==> src/rtl/text_pkg.sv <==
// Shared text-plane constants and clear-engine state encoding, used by the
// RAM arbiter, the video character fetch and the terminal parser.
package text_pkg;

  localparam int COLS   = 80;
  localparam int ROWS   = 30;
  localparam int ADDR_W = 12;
  localparam int DATA_W = 16;
  localparam int COL_W  = $clog2(COLS);

  localparam logic [DATA_W-1:0] CLR_WORD  = 16'h0720;
  localparam logic [4:0]        ROW_LIMIT = 5'(ROWS);
  localparam logic [COL_W-1:0]  LAST_COL  = COL_W'(COLS - 1);

  typedef enum logic [1:0] {
    IDLE = 2'd0,
    RUN  = 2'd1,
    DONE = 2'd2
  } clr_state_t;

  // First word of a text row, kept in RAM address width so it wraps like the RAM does.
  function automatic logic [ADDR_W-1:0] row_base(input logic [4:0] row);
    return ADDR_W'(row) * ADDR_W'(COLS);
  endfunction

endpackage

==> src/rtl/text_row_clear.sv <==
// Row-clear engine: walks one text row column by column, asking the arbiter
// for the RAM each cycle and advancing only when granted.
module text_row_clear
  import text_pkg::*;
(
  input  logic              clk,
  input  logic              rst,
  input  logic              start,
  input  logic [4:0]        row,
  input  logic              grant,
  output logic              req,
  output logic [ADDR_W-1:0] addr,
  output clr_state_t        state
);

  clr_state_t        state_next;
  logic [ADDR_W-1:0] base, base_next;
  logic [COL_W-1:0]  col, col_next;

  always_ff @(posedge clk) begin
    if (rst) begin
      state <= IDLE;
      base  <= '0;
      col   <= '0;
    end else begin
      state <= state_next;
      base  <= base_next;
      col   <= col_next;
    end
  end

  always_comb begin
    state_next = state;
    base_next  = base;
    col_next   = col;
    case (state)
      IDLE: begin
        // Out-of-range rows are dropped here so they never raise busy.
        if (start && (row < ROW_LIMIT)) begin
          state_next = RUN;
          base_next  = row_base(row);
          col_next   = '0;
        end
      end
      RUN: begin
        if (grant) begin
          col_next = col + 1'b1;
          if (col == LAST_COL) state_next = DONE;
        end
      end
      DONE:    state_next = IDLE;
      default: state_next = IDLE;
    endcase
  end

  assign req  = (state == RUN);
  assign addr = base + ADDR_W'(col);

endmodule

==> src/rtl/text_ram_arbiter.sv <==
// Single-port text RAM arbiter: video fetch > terminal parser > row clear.
// Optional stall counters are built when TEXT_ARB_PERF_EN is defined.
module text_ram_arbiter
  import text_pkg::*;
(
  input  logic              clk_25mhz,
  input  logic              rst,
  input  logic              vid_req,
  input  logic [ADDR_W-1:0] vid_addr,
  output logic              vid_valid,
  output logic [DATA_W-1:0] vid_data,
  input  logic              term_valid,
  output logic              term_ready,
  input  logic              term_we,
  input  logic [ADDR_W-1:0] term_addr,
  input  logic [DATA_W-1:0] term_wdata,
  output logic              term_rvalid,
  output logic [DATA_W-1:0] term_rdata,
  input  logic              clr_start,
  input  logic [4:0]        clr_row,
  output logic              clr_busy,
  output logic              clr_done,
  output logic              ram_en,
  output logic              ram_we,
  output logic [ADDR_W-1:0] ram_addr,
  output logic [DATA_W-1:0] ram_wdata,
  input  logic [DATA_W-1:0] ram_rdata
`ifdef TEXT_ARB_PERF_EN
  ,
  output logic [15:0]       term_stall_cnt,
  output logic [15:0]       clr_stall_cnt
`endif
);

  // Terminal handshake: a transfer happens in a cycle where term_valid and
  // term_ready are both 1; the parser holds its request unchanged until then.
  // Reads answer with term_rvalid exactly one cycle later, writes never answer.
  logic              term_fire;
  logic              clr_req;
  logic              clr_grant;
  logic [ADDR_W-1:0] clr_addr;
  clr_state_t        clr_state;

  assign clr_busy   = (clr_state != IDLE);
  assign clr_done   = (clr_state == DONE);
  assign term_ready = !rst && !vid_req && !clr_busy;
  assign term_fire  = term_valid && term_ready;
  // A busy clear already blocks the terminal, so only video can take its slot.
  assign clr_grant  = clr_req && !vid_req && !rst;

  text_row_clear u_clear (
    .clk   (clk_25mhz),
    .rst   (rst),
    .start (clr_start),
    .row   (clr_row),
    .grant (clr_grant),
    .req   (clr_req),
    .addr  (clr_addr),
    .state (clr_state)
  );

  always_comb begin
    ram_en    = 1'b0;
    ram_we    = 1'b0;
    ram_addr  = '0;
    ram_wdata = '0;
    if (!rst) begin
      if (vid_req) begin
        ram_en   = 1'b1;
        ram_addr = vid_addr;
      end else if (term_fire) begin
        ram_en    = 1'b1;
        ram_we    = term_we;
        ram_addr  = term_addr;
        ram_wdata = term_wdata;
      end else if (clr_req) begin
        ram_en    = 1'b1;
        ram_we    = 1'b1;
        ram_addr  = clr_addr;
        ram_wdata = CLR_WORD;
      end
    end
  end

  always_ff @(posedge clk_25mhz) begin
    if (rst) begin
      vid_valid   <= 1'b0;
      term_rvalid <= 1'b0;
    end else begin
      vid_valid   <= vid_req;
      term_rvalid <= term_fire && !term_we;
    end
  end

  assign vid_data   = ram_rdata;
  assign term_rdata = ram_rdata;

`ifdef TEXT_ARB_PERF_EN
  always_ff @(posedge clk_25mhz) begin
    if (rst) begin
      term_stall_cnt <= '0;
      clr_stall_cnt  <= '0;
    end else begin
      if (term_valid && !term_ready && (term_stall_cnt != 16'hFFFF))
        term_stall_cnt <= term_stall_cnt + 16'd1;
      if (clr_req && vid_req && (clr_stall_cnt != 16'hFFFF))
        clr_stall_cnt <= clr_stall_cnt + 16'd1;
    end
  end
`endif

endmodule

==> config.mk <==
export PLATFORM = ihp-sg13g2
export DESIGN_NAME = text_ram_arbiter
export DESIGN_NICKNAME = d
export VERILOG_FILES = /design/src/rtl/text_pkg.sv /design/src/rtl/text_row_clear.sv /design/src/rtl/text_ram_arbiter.sv
export SDC_FILE = /design/constraint.sdc
export NUM_CORES = 1
export LEC_CHECK = 0
export BUFFER_PORTS_ARGS = -buffer_cell sg13g2_buf_2
export CAP_MARGIN = 20
export CORE_UTILIZATION = 45
export CTS_CLUSTER_SIZE = 6
export DETAILED_ROUTE_END_ITERATION = 10
export PLACE_DENSITY_LB_ADDON = 0.15
export SLEW_MARGIN = 20
export SYNTH_ARGS = -nofsm -noshare
export SYNTH_HDL_FRONTEND = slang
export SYNTH_SLANG_ARGS = --single-unit
==> constraint.sdc <==
create_clock -name clk_25mhz -period 1.7 [get_ports clk_25mhz]
set_input_delay 0.17 -clock clk_25mhz [delete_from_list [all_inputs] [get_ports clk_25mhz]]
set_output_delay 0.17 -clock clk_25mhz [all_outputs]
set_load 0.01 [all_outputs]
==> results.py, run 1 <==
metrics = {
    "run_status": {
        "outcome": "finished clean",
    },
    "floorplan": {
        "die_w_um": 117.5,
        "die_height_um": 117.5,
        "tap_cells": 0,
        "rows": 21,
        "core_area_um2": 6516,
        "ios": 134,
        "die_area_um2": 13820,
        "start_util_pct": 47.06,
    },
    "global_routing": {
        "grt_use_metal4_pct": 0.1722,
        "first_global_vias": 1776,
        "grt-ovfl-total": 0,
        "grtUsagemetal2_pct": 17.29,
        "gr-usage-metal3_pct": 12.57,
        "grt_max_degree": 9,
        "antenna_found_initial": 0,
        "grt_usage_pct": 7.364,
        "grt-busiest-layer": "Metal2",
        "grt_pass1_wl_um": 11350,
    },
    "synth": {
        "ys_seq_elements": 19,
        "postSynthAreaPerCell_um2": 12.36,
        "synth.cell_area_um2": 3066,
        "yosysWarningCount": 1,
        "syn_inst": 248,
        "synth.distinct_cells": 27,
        "seq_area_frac_synth_pct": 30.36,
    },
    "sta": {
        "grt_setup_unrepaired": "false",
        "drv_fanout": 0,
        "worst_pin_slew_ns": 0.4529,
        "setup_tns_ns": 0,
        "slew_headroom_pct": 81.94,
        "hold_viol": 0,
        "final_max_slew_viol_count": 0,
        "min_period_over_period_pct": 92.23,
        "skew_ns": 0.005938,
        "fmax_ghz": 0.6378,
        "timing.final.crit_period_ns": 1.568,
        "setup_viol": 0,
    },
    "worst_setup_path": {
        "crit_required_ns": 1.53,
        "critPathArrivalTime_ns": 1.40,
        "critPathLaunchType": "flip-flop",
        "setup.worst_path.end_class": "output pin",
        "crit_fanout": 7,
        "crit_type": "flip-flop to output pin",
        "r2r_cells": 5,
    },
    "pwr": {
        "swShare_pct": 20.88,
        "pwr-share-comb_pct": 19.2,
        "p_int_w": 0.0008302,
        "p_switching_w": 0.0002191,
        "p_leak_nw": 180.8,
        "seqPwrFrac_pct": 60.6,
        "irDropWorstVdd_mv": 2.485,
        "power_density_nw_per_um2": 274.9,
        "finalPower_w": 0.001050,
        "clkPwrFrac_pct": 20.3,
    },
    "clock_network": {
        "clk-insertion-delay-late_ns": 0.19,
        "cts.htree.levels": 2,
        "ctsResizeCount": 0,
        "path_clk_slew_ns": 0.04,
        "cts_root_buffer": "buf_4",
        "cts_tree": "built",
        "clock_sinks": 19,
        "cts_buffers": 5,
        "cts_buffer_depth": 2,
        "hold_buffers": 0,
    },
    "drt": {
        "wl_metal4_um": 154,
        "wl_metal2_um": 3583,
        "drt_iter0_markers": 100,
        "drt-wirelength-per-cell_um": 22.77,
        "drt_first_pass_iters": 4,
        "viasPerCell": 5.526,
        "wl_metal3_um": 3753,
        "remaining_drc_errors": 0,
        "via_count": 1818,
        "wirelength_um": 7490,
        "ant_nets": 0,
    },
    "final_layout": {
        "layout_common_cells": "87 x buf_2, 20 x nor2_1, 19 x dfrbpq_1, 19 x tiehi",
        "multi_input_area_um2": 1704,
        "num-nets-final": 397,
        "final-seq-area_um2": 930.8,
        "area.growth.synth_to_final_pct": 24.50,
        "instances_no_fill": 329,
        "layout_commonest_cell": "buf_2",
        "fillCellCount": 405,
        "diodes": 0,
        "drive_gt1_share_pct": 28.57,
    },
    "worst_hold_path": {
        "min_path_type": "primary input to flip-flop",
        "hold_path_depth": 2,
    },
    "placement": {
        "dp_hpwl_um": 6452,
        "dp.cells": 321,
        "io_buffers": 85,
        "routabilityCongestion": 0.5367,
    },
    "flow_run": {
        "drv_cap": 0,
    },
}
==> power groups by stage <==
stage | Combinational (W) | Clock [W] | Sequential, W
finish | 0.000201 | 0.000213 | 0.000636
global route | 0.000223 | 0.000237 | 0.000637
CTS | 0.000201 | 0.000220 | 0.000635
detailed placement | 0.000200 | 0 | 0.000643
global placement | 0.000197 | 0 | 0.000642
floorplan | 0.000134 | 0 | 0.000640
==> critical path: stages, from the launching register on <==
cell      delay (ns)
dfrbpq_1        0.25
and2_1          0.14
a221oi_1        0.08
buf_2           0.11
nor4_1          0.20
xnor2_1         0.12
a221oi_1        0.18
buf_2           0.13
==> final cells by class <==
| type | count | share of cell area, % |
|---|---|---|
| Multi-Input combinational cell | 171 | 44.63 |
| Sequential cell | 19 | 24.38 |
| Timing Repair Buffer | 104 | 23.91 |
| Tie cell | 19 | 3.612 |
| Clock buffer | 5 | 1.901 |
| Inverter | 10 | 1.426 |
| Clock inverter | 1 | 0.1426 |
==> state kept, by name, summed over array words and instances (netlist names) <==
name,count
u_clear.base,8
term_rvalid,1
u_clear.state,2
u_clear.col,7
vid_valid,1
==> synthesized netlist by cell type <==
| cell type | instances | area [um2] |
|---|---|---|
| buf_1 | 39 | 283.0 |
| nor2_1 | 20 | 145.2 |
| dfrbpq_1 | 19 | 930.8 |
| a21oi_1 | 17 | 154.2 |
| nand2_1 | 17 | 123.4 |
| and2_1 | 15 | 136.1 |
| nor3_1 | 14 | 127.0 |
| a221oi_1 | 13 | 188.7 |
| nor2b_1 | 12 | 108.9 |
| o21ai_1 | 11 | 99.79 |
| inv_1 | 10 | 54.43 |
| xnor2_1 | 10 | 145.2 |
| nand2b_1 | 9 | 81.65 |
| buf_2 | 7 | 63.50 |
| xor2_1 | 7 | 101.6 |
| a21o_1 | 5 | 63.50 |
| nand3_1 | 5 | 45.36 |
| a22oi_1 | 3 | 32.55 |
| nand4_1 | 3 | 32.66 |
| and3_1 | 2 | 25.40 |
| nand3b_1 | 2 | 25.40 |
| nor4_1 | 2 | 21.77 |
| or2_1 | 2 | 18.14 |
| buf_8 | 1 | 23.59 |
| nor2_2 | 1 | 10.89 |
| nor3_2 | 1 | 16.33 |
| tiehi | 1 | 7.258 |
==> through the flow <==
step | instance area, um2 | worst slack (ns) | util [%] | hold slack (ns)
2_1_floorplan | 3197 | 0.5221 | - | 0.2259
3_3_place_gp | 3723 | 0.3555 | 57.14 | 0.2965
3_5_place_dp | 3723 | 0.3120 | 57.14 | 0.2987
4_1_cts | 3801 | 0.09645 | 58.34 | 0.09460
5_1_grt | 3818 | 0.01813 | 58.59 | 0.09110
6_report | 3818 | 0.1321 | 58.59 | 0.1026
==> metal layers <==
| metal | up-vias | share of wire, % |
|---|---|---|
| Metal2 | 809 | 48 |
| Metal1 | 964 | - |
| Metal4 | 0 | 2.1 |
| Metal5 | - | 0 |
| Metal3 | 45 | 50 |
==> repair_timing <==
item                                    CTS  global route
setup buffers                             0             2
endpoints found under the setup margin    0             1
endpoints found under the hold margin     0             0
==> path summary, 6_finish.rpt <==
check	from	to	slack, ns
hold / removal	term_we	term_rvalid	0.10
setup reg to reg	u_clear.state[1]	u_clear.col[3]	0.41
setup / recovery	u_clear.col[4]	ram_addr[11]	0.13
hold reg to reg	u_clear.base[7]	u_clear.base[7]	0.33
==> cell families (layout without fill, tap and decap cells) <==
group / count (synthesis) / in the layout / share of synthesized area [%]
other: 1 / 19 / 0.2367
AOI/OAI and AO/OA: 49 / 49 / 17.57
xor gates and xnor gates: 17 / 17 / 8.048
and+or+nand+nor: 105 / 105 / 29.94
buffers and inverters: 57 / 120 / 13.85
DFF: 19 / 19 / 30.36
(Power assumes the default switching activity.)
==> run 2: changes to the inputs <==
--- a/config.mk
+++ b/config.mk
@@ -7,6 +7,7 @@
 export LEC_CHECK = 0
 export BUFFER_PORTS_ARGS = -buffer_cell sg13g2_buf_2
 export CAP_MARGIN = 20
+export CORE_ASPECT_RATIO = 1.5
 export CORE_UTILIZATION = 45
 export CTS_CLUSTER_SIZE = 6
 export DETAILED_ROUTE_END_ITERATION = 10
==> run 2 against run 1 <==
  * Global-route usage is 0.15 points higher
  * Sequential share of layout area increased by 0.12 points
  * Setup slack better by 0.021 ns
  * First-iteration DRC count decreased by 11%
  * Final cell count fell by 0.61%
  * Clock power decreased by 2%
  * Non-clock buffer count decreased by 2
  * Largest cell class unchanged
==> results.py, run 2 (synthesis gave the netlist of run 1 again) <==
metrics = {
    "worst_setup_path": {
        "setup.worst_path.end_class": "output pin",
        "critPathLaunchType": "flip-flop",
        "crit_fanout": 8,
        "critical_path.top_delay_family": "compound AO/OA/AOI/OAI gates",
        "path_cells": "or2_1 -> a221oi_1 -> nor3_1 -> xnor2_1 -> a221oi_1 -> buf_2",
        "worst-path-buf-inv": 1,
        "crit_type": "flip-flop to output pin",
        "crit_path_frequent_cell": "a221oi_1",
        "max_stage_delay_ns": 0.27,
        "critPathSlowestCell": "a221oi_1",
        "crit_required_ns": 1.53,
        "critPathArrivalTime_ns": 1.38,
    },
    "sta": {
        "fmax_ghz": 0.6465,
        "grt_setup_unrepaired": "false",
        "hold_viol": 0,
        "drv_fanout": 0,
        "skew_ns": 0.001918,
        "slew_headroom_pct": 82.86,
        "setup_viol": 0,
        "final_max_slew_viol_count": 0,
        "timing.final.crit_period_ns": 1.547,
        "worst_slack_ns": 0.1531,
        "setup_tns_ns": 0,
        "worst_pin_slew_ns": 0.4299,
        "min_period_over_period_pct": 90.99,
    },
    "final_layout": {
        "layout_common_cells": "85 x buf_2, 20 x nor2_1, 19 x dfrbpq_1, 19 x tiehi",
        "diodes": 0,
        "top_register": "u_clear.base",
        "fillCellCount": 405,
        "drive_gt1_share_pct": 28.13,
        "reg_top3": "u_clear.base: 8 flops, u_clear.col: 7 flops, u_clear.state: 2 flops",
        "instances_no_fill": 327,
        "area.growth.synth_to_final_pct": 23.91,
        "largest_register_ffs": 8,
        "post-route-util_pct": 57.94,
        "multi_input_area_um2": 1704,
        "num-nets-final": 395,
        "layout_commonest_cell": "buf_2",
        "final-seq-area_um2": 930.8,
    },
    "clock_network": {
        "ctsResizeCount": 0,
        "cts_buffer_depth": 2,
        "cts_tree": "built",
        "cts_root_buffer": "buf_4",
        "path_clk_slew_ns": 0.04,
        "post-cts-setup-buffers": 0,
        "cts.htree.levels": 2,
        "cts_buffers": 5,
        "clk-insertion-delay-late_ns": 0.18,
        "clock_sinks": 19,
        "hold_buffers": 0,
    },
    "pwr": {
        "p_leak_nw": 184.0,
        "p_switching_w": 0.0002121,
        "irDropWorstVdd_mv": 2.413,
        "pwr-share-comb_pct": 18.9,
        "p_int_w": 0.0008297,
        "swShare_pct": 20.36,
        "clkPwrFrac_pct": 20.1,
        "seqPwrFrac_pct": 61.0,
        "power_density_nw_per_um2": 274.3,
    },
    "global_routing": {
        "first_global_vias": 1813,
        "antenna_found_initial": 0,
        "grt_max_degree": 9,
        "grt_pass1_wl_um": 11510,
        "grt-ovfl-total": 0,
        "grt_usage_pct": 7.512,
    },
    "flow_run": {
        "drv_cap": 0,
    },
    "worst_hold_path": {
        "min_path_type": "primary input to flip-flop",
    },
    "floorplan": {
        "ios": 134,
        "tap_cells": 0,
        "die_height_um": 136.1,
        "start_util_pct": 46.76,
        "core_area_um2": 6557,
        "die_area_um2": 13940,
        "die_w_um": 102.4,
        "rows": 26,
    },
    "drt": {
        "drt_iter0_markers": 89,
        "via_count": 1767,
        "drt_first_pass_iters": 4,
        "drt-wirelength-per-cell_um": 22.10,
        "ant_nets": 0,
        "remaining_drc_errors": 0,
        "viasPerCell": 5.404,
        "wirelength_um": 7227,
    },
    "placement": {
        "dp_slack_ns": 0.3618,
        "dp.cells": 321,
        "dp_hpwl_um": 6258,
        "routabilityCongestion": 0.6417,
        "io_buffers": 85,
    },
    "run_status": {
        "outcome": "finished clean",
    },
}
## run 2: final timing paths
kind                     from               end  slack (ns)  cells after the start
max            u_clear.col[5]      ram_addr[10]        0.15                      6
min                   term_we       term_rvalid        0.10                      2
max reg2reg    u_clear.col[0]    u_clear.col[6]        0.39                      5
min reg2reg  u_clear.base[11]  u_clear.base[11]        0.33                      2
## run 2: worst reg2reg max path, delay by kind of cell (launching register included)
| family | cells | stage delay [ns] |
|---|---|---|
| and+or+nand+nor | 4 | 0.80 |
| DFF | 1 | 0.25 |
| xor gates and xnor gates | 1 | 0.13 |
## run 2: power by group through the flow
stage | Combinational [W] | Sequential, W | Clock, W
after global routing | 0.000220 | 0.000637 | 0.000238
final | 0.000197 | 0.000636 | 0.000209
after global placement | 0.000195 | 0.000643 | 0
after floorplan | 0.000134 | 0.000640 | 0
after detailed placement | 0.000197 | 0.000643 | 0
after CTS | 0.000197 | 0.000636 | 0.000216
## run 2: area by class of cell
type | instances | share of cell area (%)
clock buffer | 5 | 1.910
clock inverter | 1 | 0.1433
inverter | 10 | 1.433
multi-input combinational | 171 | 44.84
sequential | 19 | 24.50
tie | 19 | 3.629
timing repair buffer | 102 | 23.54
## run 2: per-layer routing
layer / vias to the layer above / global-route usage (%) / routed length, um
Metal5: - / 0 / 0
Metal4: 0 / 0.1103 / 75
Metal3: 25 / 11.23 / 3177
Metal2: 781 / 20.14 / 3973
Metal1: 961 / - / -
## run 2: stage by stage
stage	instance area (um2)	hold slack, ns	power, W
floorplan	3197	0.2259	0.0007743
global placement	3721	0.2937	0.0008384
detailed placement	3721	0.2962	0.0008398
CTS	3799	0.09589	0.001049
global route	3799	0.09481	0.001095
finish	3799	0.1019	0.001042
==> run 3: changes to the inputs <==
--- a/config.mk
+++ b/config.mk
@@ -11,6 +11,7 @@
 export CORE_UTILIZATION = 45
 export CTS_CLUSTER_SIZE = 6
 export DETAILED_ROUTE_END_ITERATION = 10
+export HOLD_SLACK_MARGIN = 0.15
 export PLACE_DENSITY_LB_ADDON = 0.15
 export SLEW_MARGIN = 20
 export SYNTH_ARGS = -nofsm -noshare
==> run 3 against run 2 <==
  * Combinational power hardly changed
  * Via count is 0.28% higher
  * First-iteration DRC count is 4.5% higher
  * Critical path type unchanged
  * Sequential power hardly changed
  * Highest routed layer unchanged
  * Largest cell class unchanged
  * Sequential share of layout area is 0.10 points lower
  * Clock power hardly changed
  * Sequential cell count stayed put
  * Critical path depth is 2 higher
  * Clock skew hardly changed
  * Routed wire length is 0.36% higher
==> results.py, run 3 (synthesis gave the netlist of run 1 again) <==
metrics = {
    "sta": {
        "setup_viol": 0,
        "final_max_slew_viol_count": 0,
        "drv_fanout": 0,
        "grt_setup_unrepaired": "false",
        "worst_pin_slew_ns": 0.4292,
        "min_period_over_period_pct": 90.79,
        "hold_viol": 0,
        "skew_ns": 0.002147,
        "slew_headroom_pct": 82.88,
        "timing.final.crit_period_ns": 1.543,
        "setup_tns_ns": 0,
        "fmax_ghz": 0.6479,
    },
    "clock_network": {
        "cts_root_buffer": "buf_4",
        "clk-insertion-delay-late_ns": 0.18,
        "cts_buffer_depth": 2,
        "cts_buffers": 5,
        "clock_sinks": 19,
        "post-cts-setup-buffers": 0,
        "ctsResizeCount": 0,
        "cts.htree.levels": 2,
        "path_clk_slew_ns": 0.04,
        "cts_tree": "built",
    },
    "pwr": {
        "p_switching_w": 0.0002128,
        "p_leak_nw": 183.2,
        "swShare_pct": 20.38,
        "seqPwrFrac_pct": 60.9,
        "clkPwrFrac_pct": 20.1,
        "pwr-share-comb_pct": 19.0,
        "irDropWorstVdd_mv": 2.413,
        "power_density_nw_per_um2": 273.6,
        "p_int_w": 0.0008309,
    },
    "final_layout": {
        "largest_register_ffs": 8,
        "multi_input_area_um2": 1704,
        "final-seq-area_um2": 930.8,
        "fillCellCount": 405,
        "instances_no_fill": 328,
        "layout_commonest_cell": "buf_2",
        "top_register": "u_clear.base",
        "diodes": 0,
        "reg_top3": "u_clear.base: 8 flops, u_clear.col: 7 flops, u_clear.state: 2 flops",
        "final_area_um2": 3816,
        "area.growth.synth_to_final_pct": 24.44,
        "drive_gt1_share_pct": 28.05,
        "layout_common_cells": "85 x buf_2, 20 x nor2_1, 19 x dfrbpq_1, 19 x tiehi",
        "num-nets-final": 396,
    },
    "global_routing": {
        "antenna_found_initial": 0,
        "grt_pass1_wl_um": 11560,
        "grt_max_degree": 9,
        "grt-ovfl-total": 0,
        "first_global_vias": 1816,
        "grt_usage_pct": 7.558,
    },
    "worst_setup_path": {
        "reg2reg_slack_ns": 0.39,
        "critPathLaunchType": "flip-flop",
        "crit_required_ns": 1.53,
        "setup.worst_path.end_class": "output pin",
        "r2r_cells": 5,
        "worstReg2RegStart": "u_clear.col[0]",
        "cp-startpoint": "u_clear.state[1]",
        "critPathCapture": "ram_addr[9]",
        "r2r_end": "u_clear.col[6]",
        "crit_type": "flip-flop to output pin",
        "critPathArrivalTime_ns": 1.37,
        "crit_fanout": 8,
    },
    "placement": {
        "routabilityCongestion": 0.6417,
        "placed_cell_area_um2": 3721,
        "dp.cells": 321,
        "io_buffers": 85,
        "dp_hpwl_um": 6258,
    },
    "drt": {
        "remaining_drc_errors": 0,
        "via_count": 1772,
        "drt_first_pass_iters": 4,
        "drt_iter0_markers": 93,
        "drt-wirelength-per-cell_um": 22.11,
        "wirelength_um": 7253,
        "viasPerCell": 5.402,
        "ant_nets": 0,
    },
    "floorplan": {
        "ios": 134,
        "tap_cells": 0,
        "die_w_um": 102.4,
        "rows": 26,
        "start_util_pct": 46.76,
        "core_area_um2": 6557,
        "die_area_um2": 13940,
        "die_height_um": 136.1,
    },
    "worst_hold_path": {
        "hold_path_depth": 2,
        "min_path_type": "primary input to flip-flop",
    },
    "flow_run": {
        "drv_cap": 0,
    },
    "run_status": {
        "outcome": "finished clean",
    },
}
==> run 3: power groups by stage <==
stage	combinational [W]	sequential [W]	clock [W]
2_1_floorplan	0.000134	0.000640	0
3_3_place_gp	0.000195	0.000643	0
3_5_place_dp	0.000197	0.000643	0
4_1_cts	0.000199	0.000636	0.000216
5_1_grt	0.000221	0.000637	0.000238
6_report	0.000198	0.000636	0.000210
==> run 3: how the worst min path moves through the flow <==
stage / from / endpoint / slack, ns
2_1_floorplan: term_we / term_rvalid / 0.23
3_3_place_gp: term_we / term_rvalid / 0.29
3_5_place_dp: term_we / term_rvalid / 0.30
4_1_cts: rst / vid_valid / 0.18
5_1_grt: clr_row[1] / u_clear.base[5] / 0.19
6_report: rst / vid_valid / 0.18
==> run 3: worst max-delay path, stage by stage, from the launching register on <==
cell	delay (ns)
dfrbpq_1	0.22
nor2_2	0.09
inv_1	0.06
nor3_2	0.10
and2_1	0.16
buf_1	0.18
a21oi_1	0.10
a221oi_1	0.15
buf_2	0.13
==> run 3: routing by layer <==
| metal | GRT usage, % | wire length, um | vias up |
|---|---|---|---|
| Metal2 | 20.36 | 3986 | 780 |
| Metal5 | 0 | 0 | - |
| Metal1 | - | - | 964 |
| Metal3 | 11.23 | 3177 | 28 |
| Metal4 | 0.1103 | 89 | 0 |
==> run 3: area by class of cell <==
type,count,share of cell area (%)
Clock buffer,5,1.902
Clock inverter,1,0.1427
Inverter,10,1.427
Multi-Input combinational cell,171,44.65
Sequential cell,19,24.39
Tie cell,19,3.614
Timing Repair Buffer,103,23.87
==> run 3: stage by stage <==
stage               utilization [%]  hold WS (ns)  worst slack, ns  power [W]
finish                        58.19        0.1831           0.1565   0.001044
CTS                           58.19        0.1770           0.1492   0.001051
global route                  58.19        0.1889         0.003037   0.001096
floorplan                         -        0.2259           0.5221  0.0007743
global placement              56.75        0.2937           0.3845  0.0008384
detailed placement            56.75        0.2962           0.3618  0.0008398
==> run 3: timing repair <==
action | 4_1_cts | 5_1_grt
hold buffers | 1 | 0
endpoints found under the setup margin | 0 | 0
hold endpoints to repair | 1 | 0
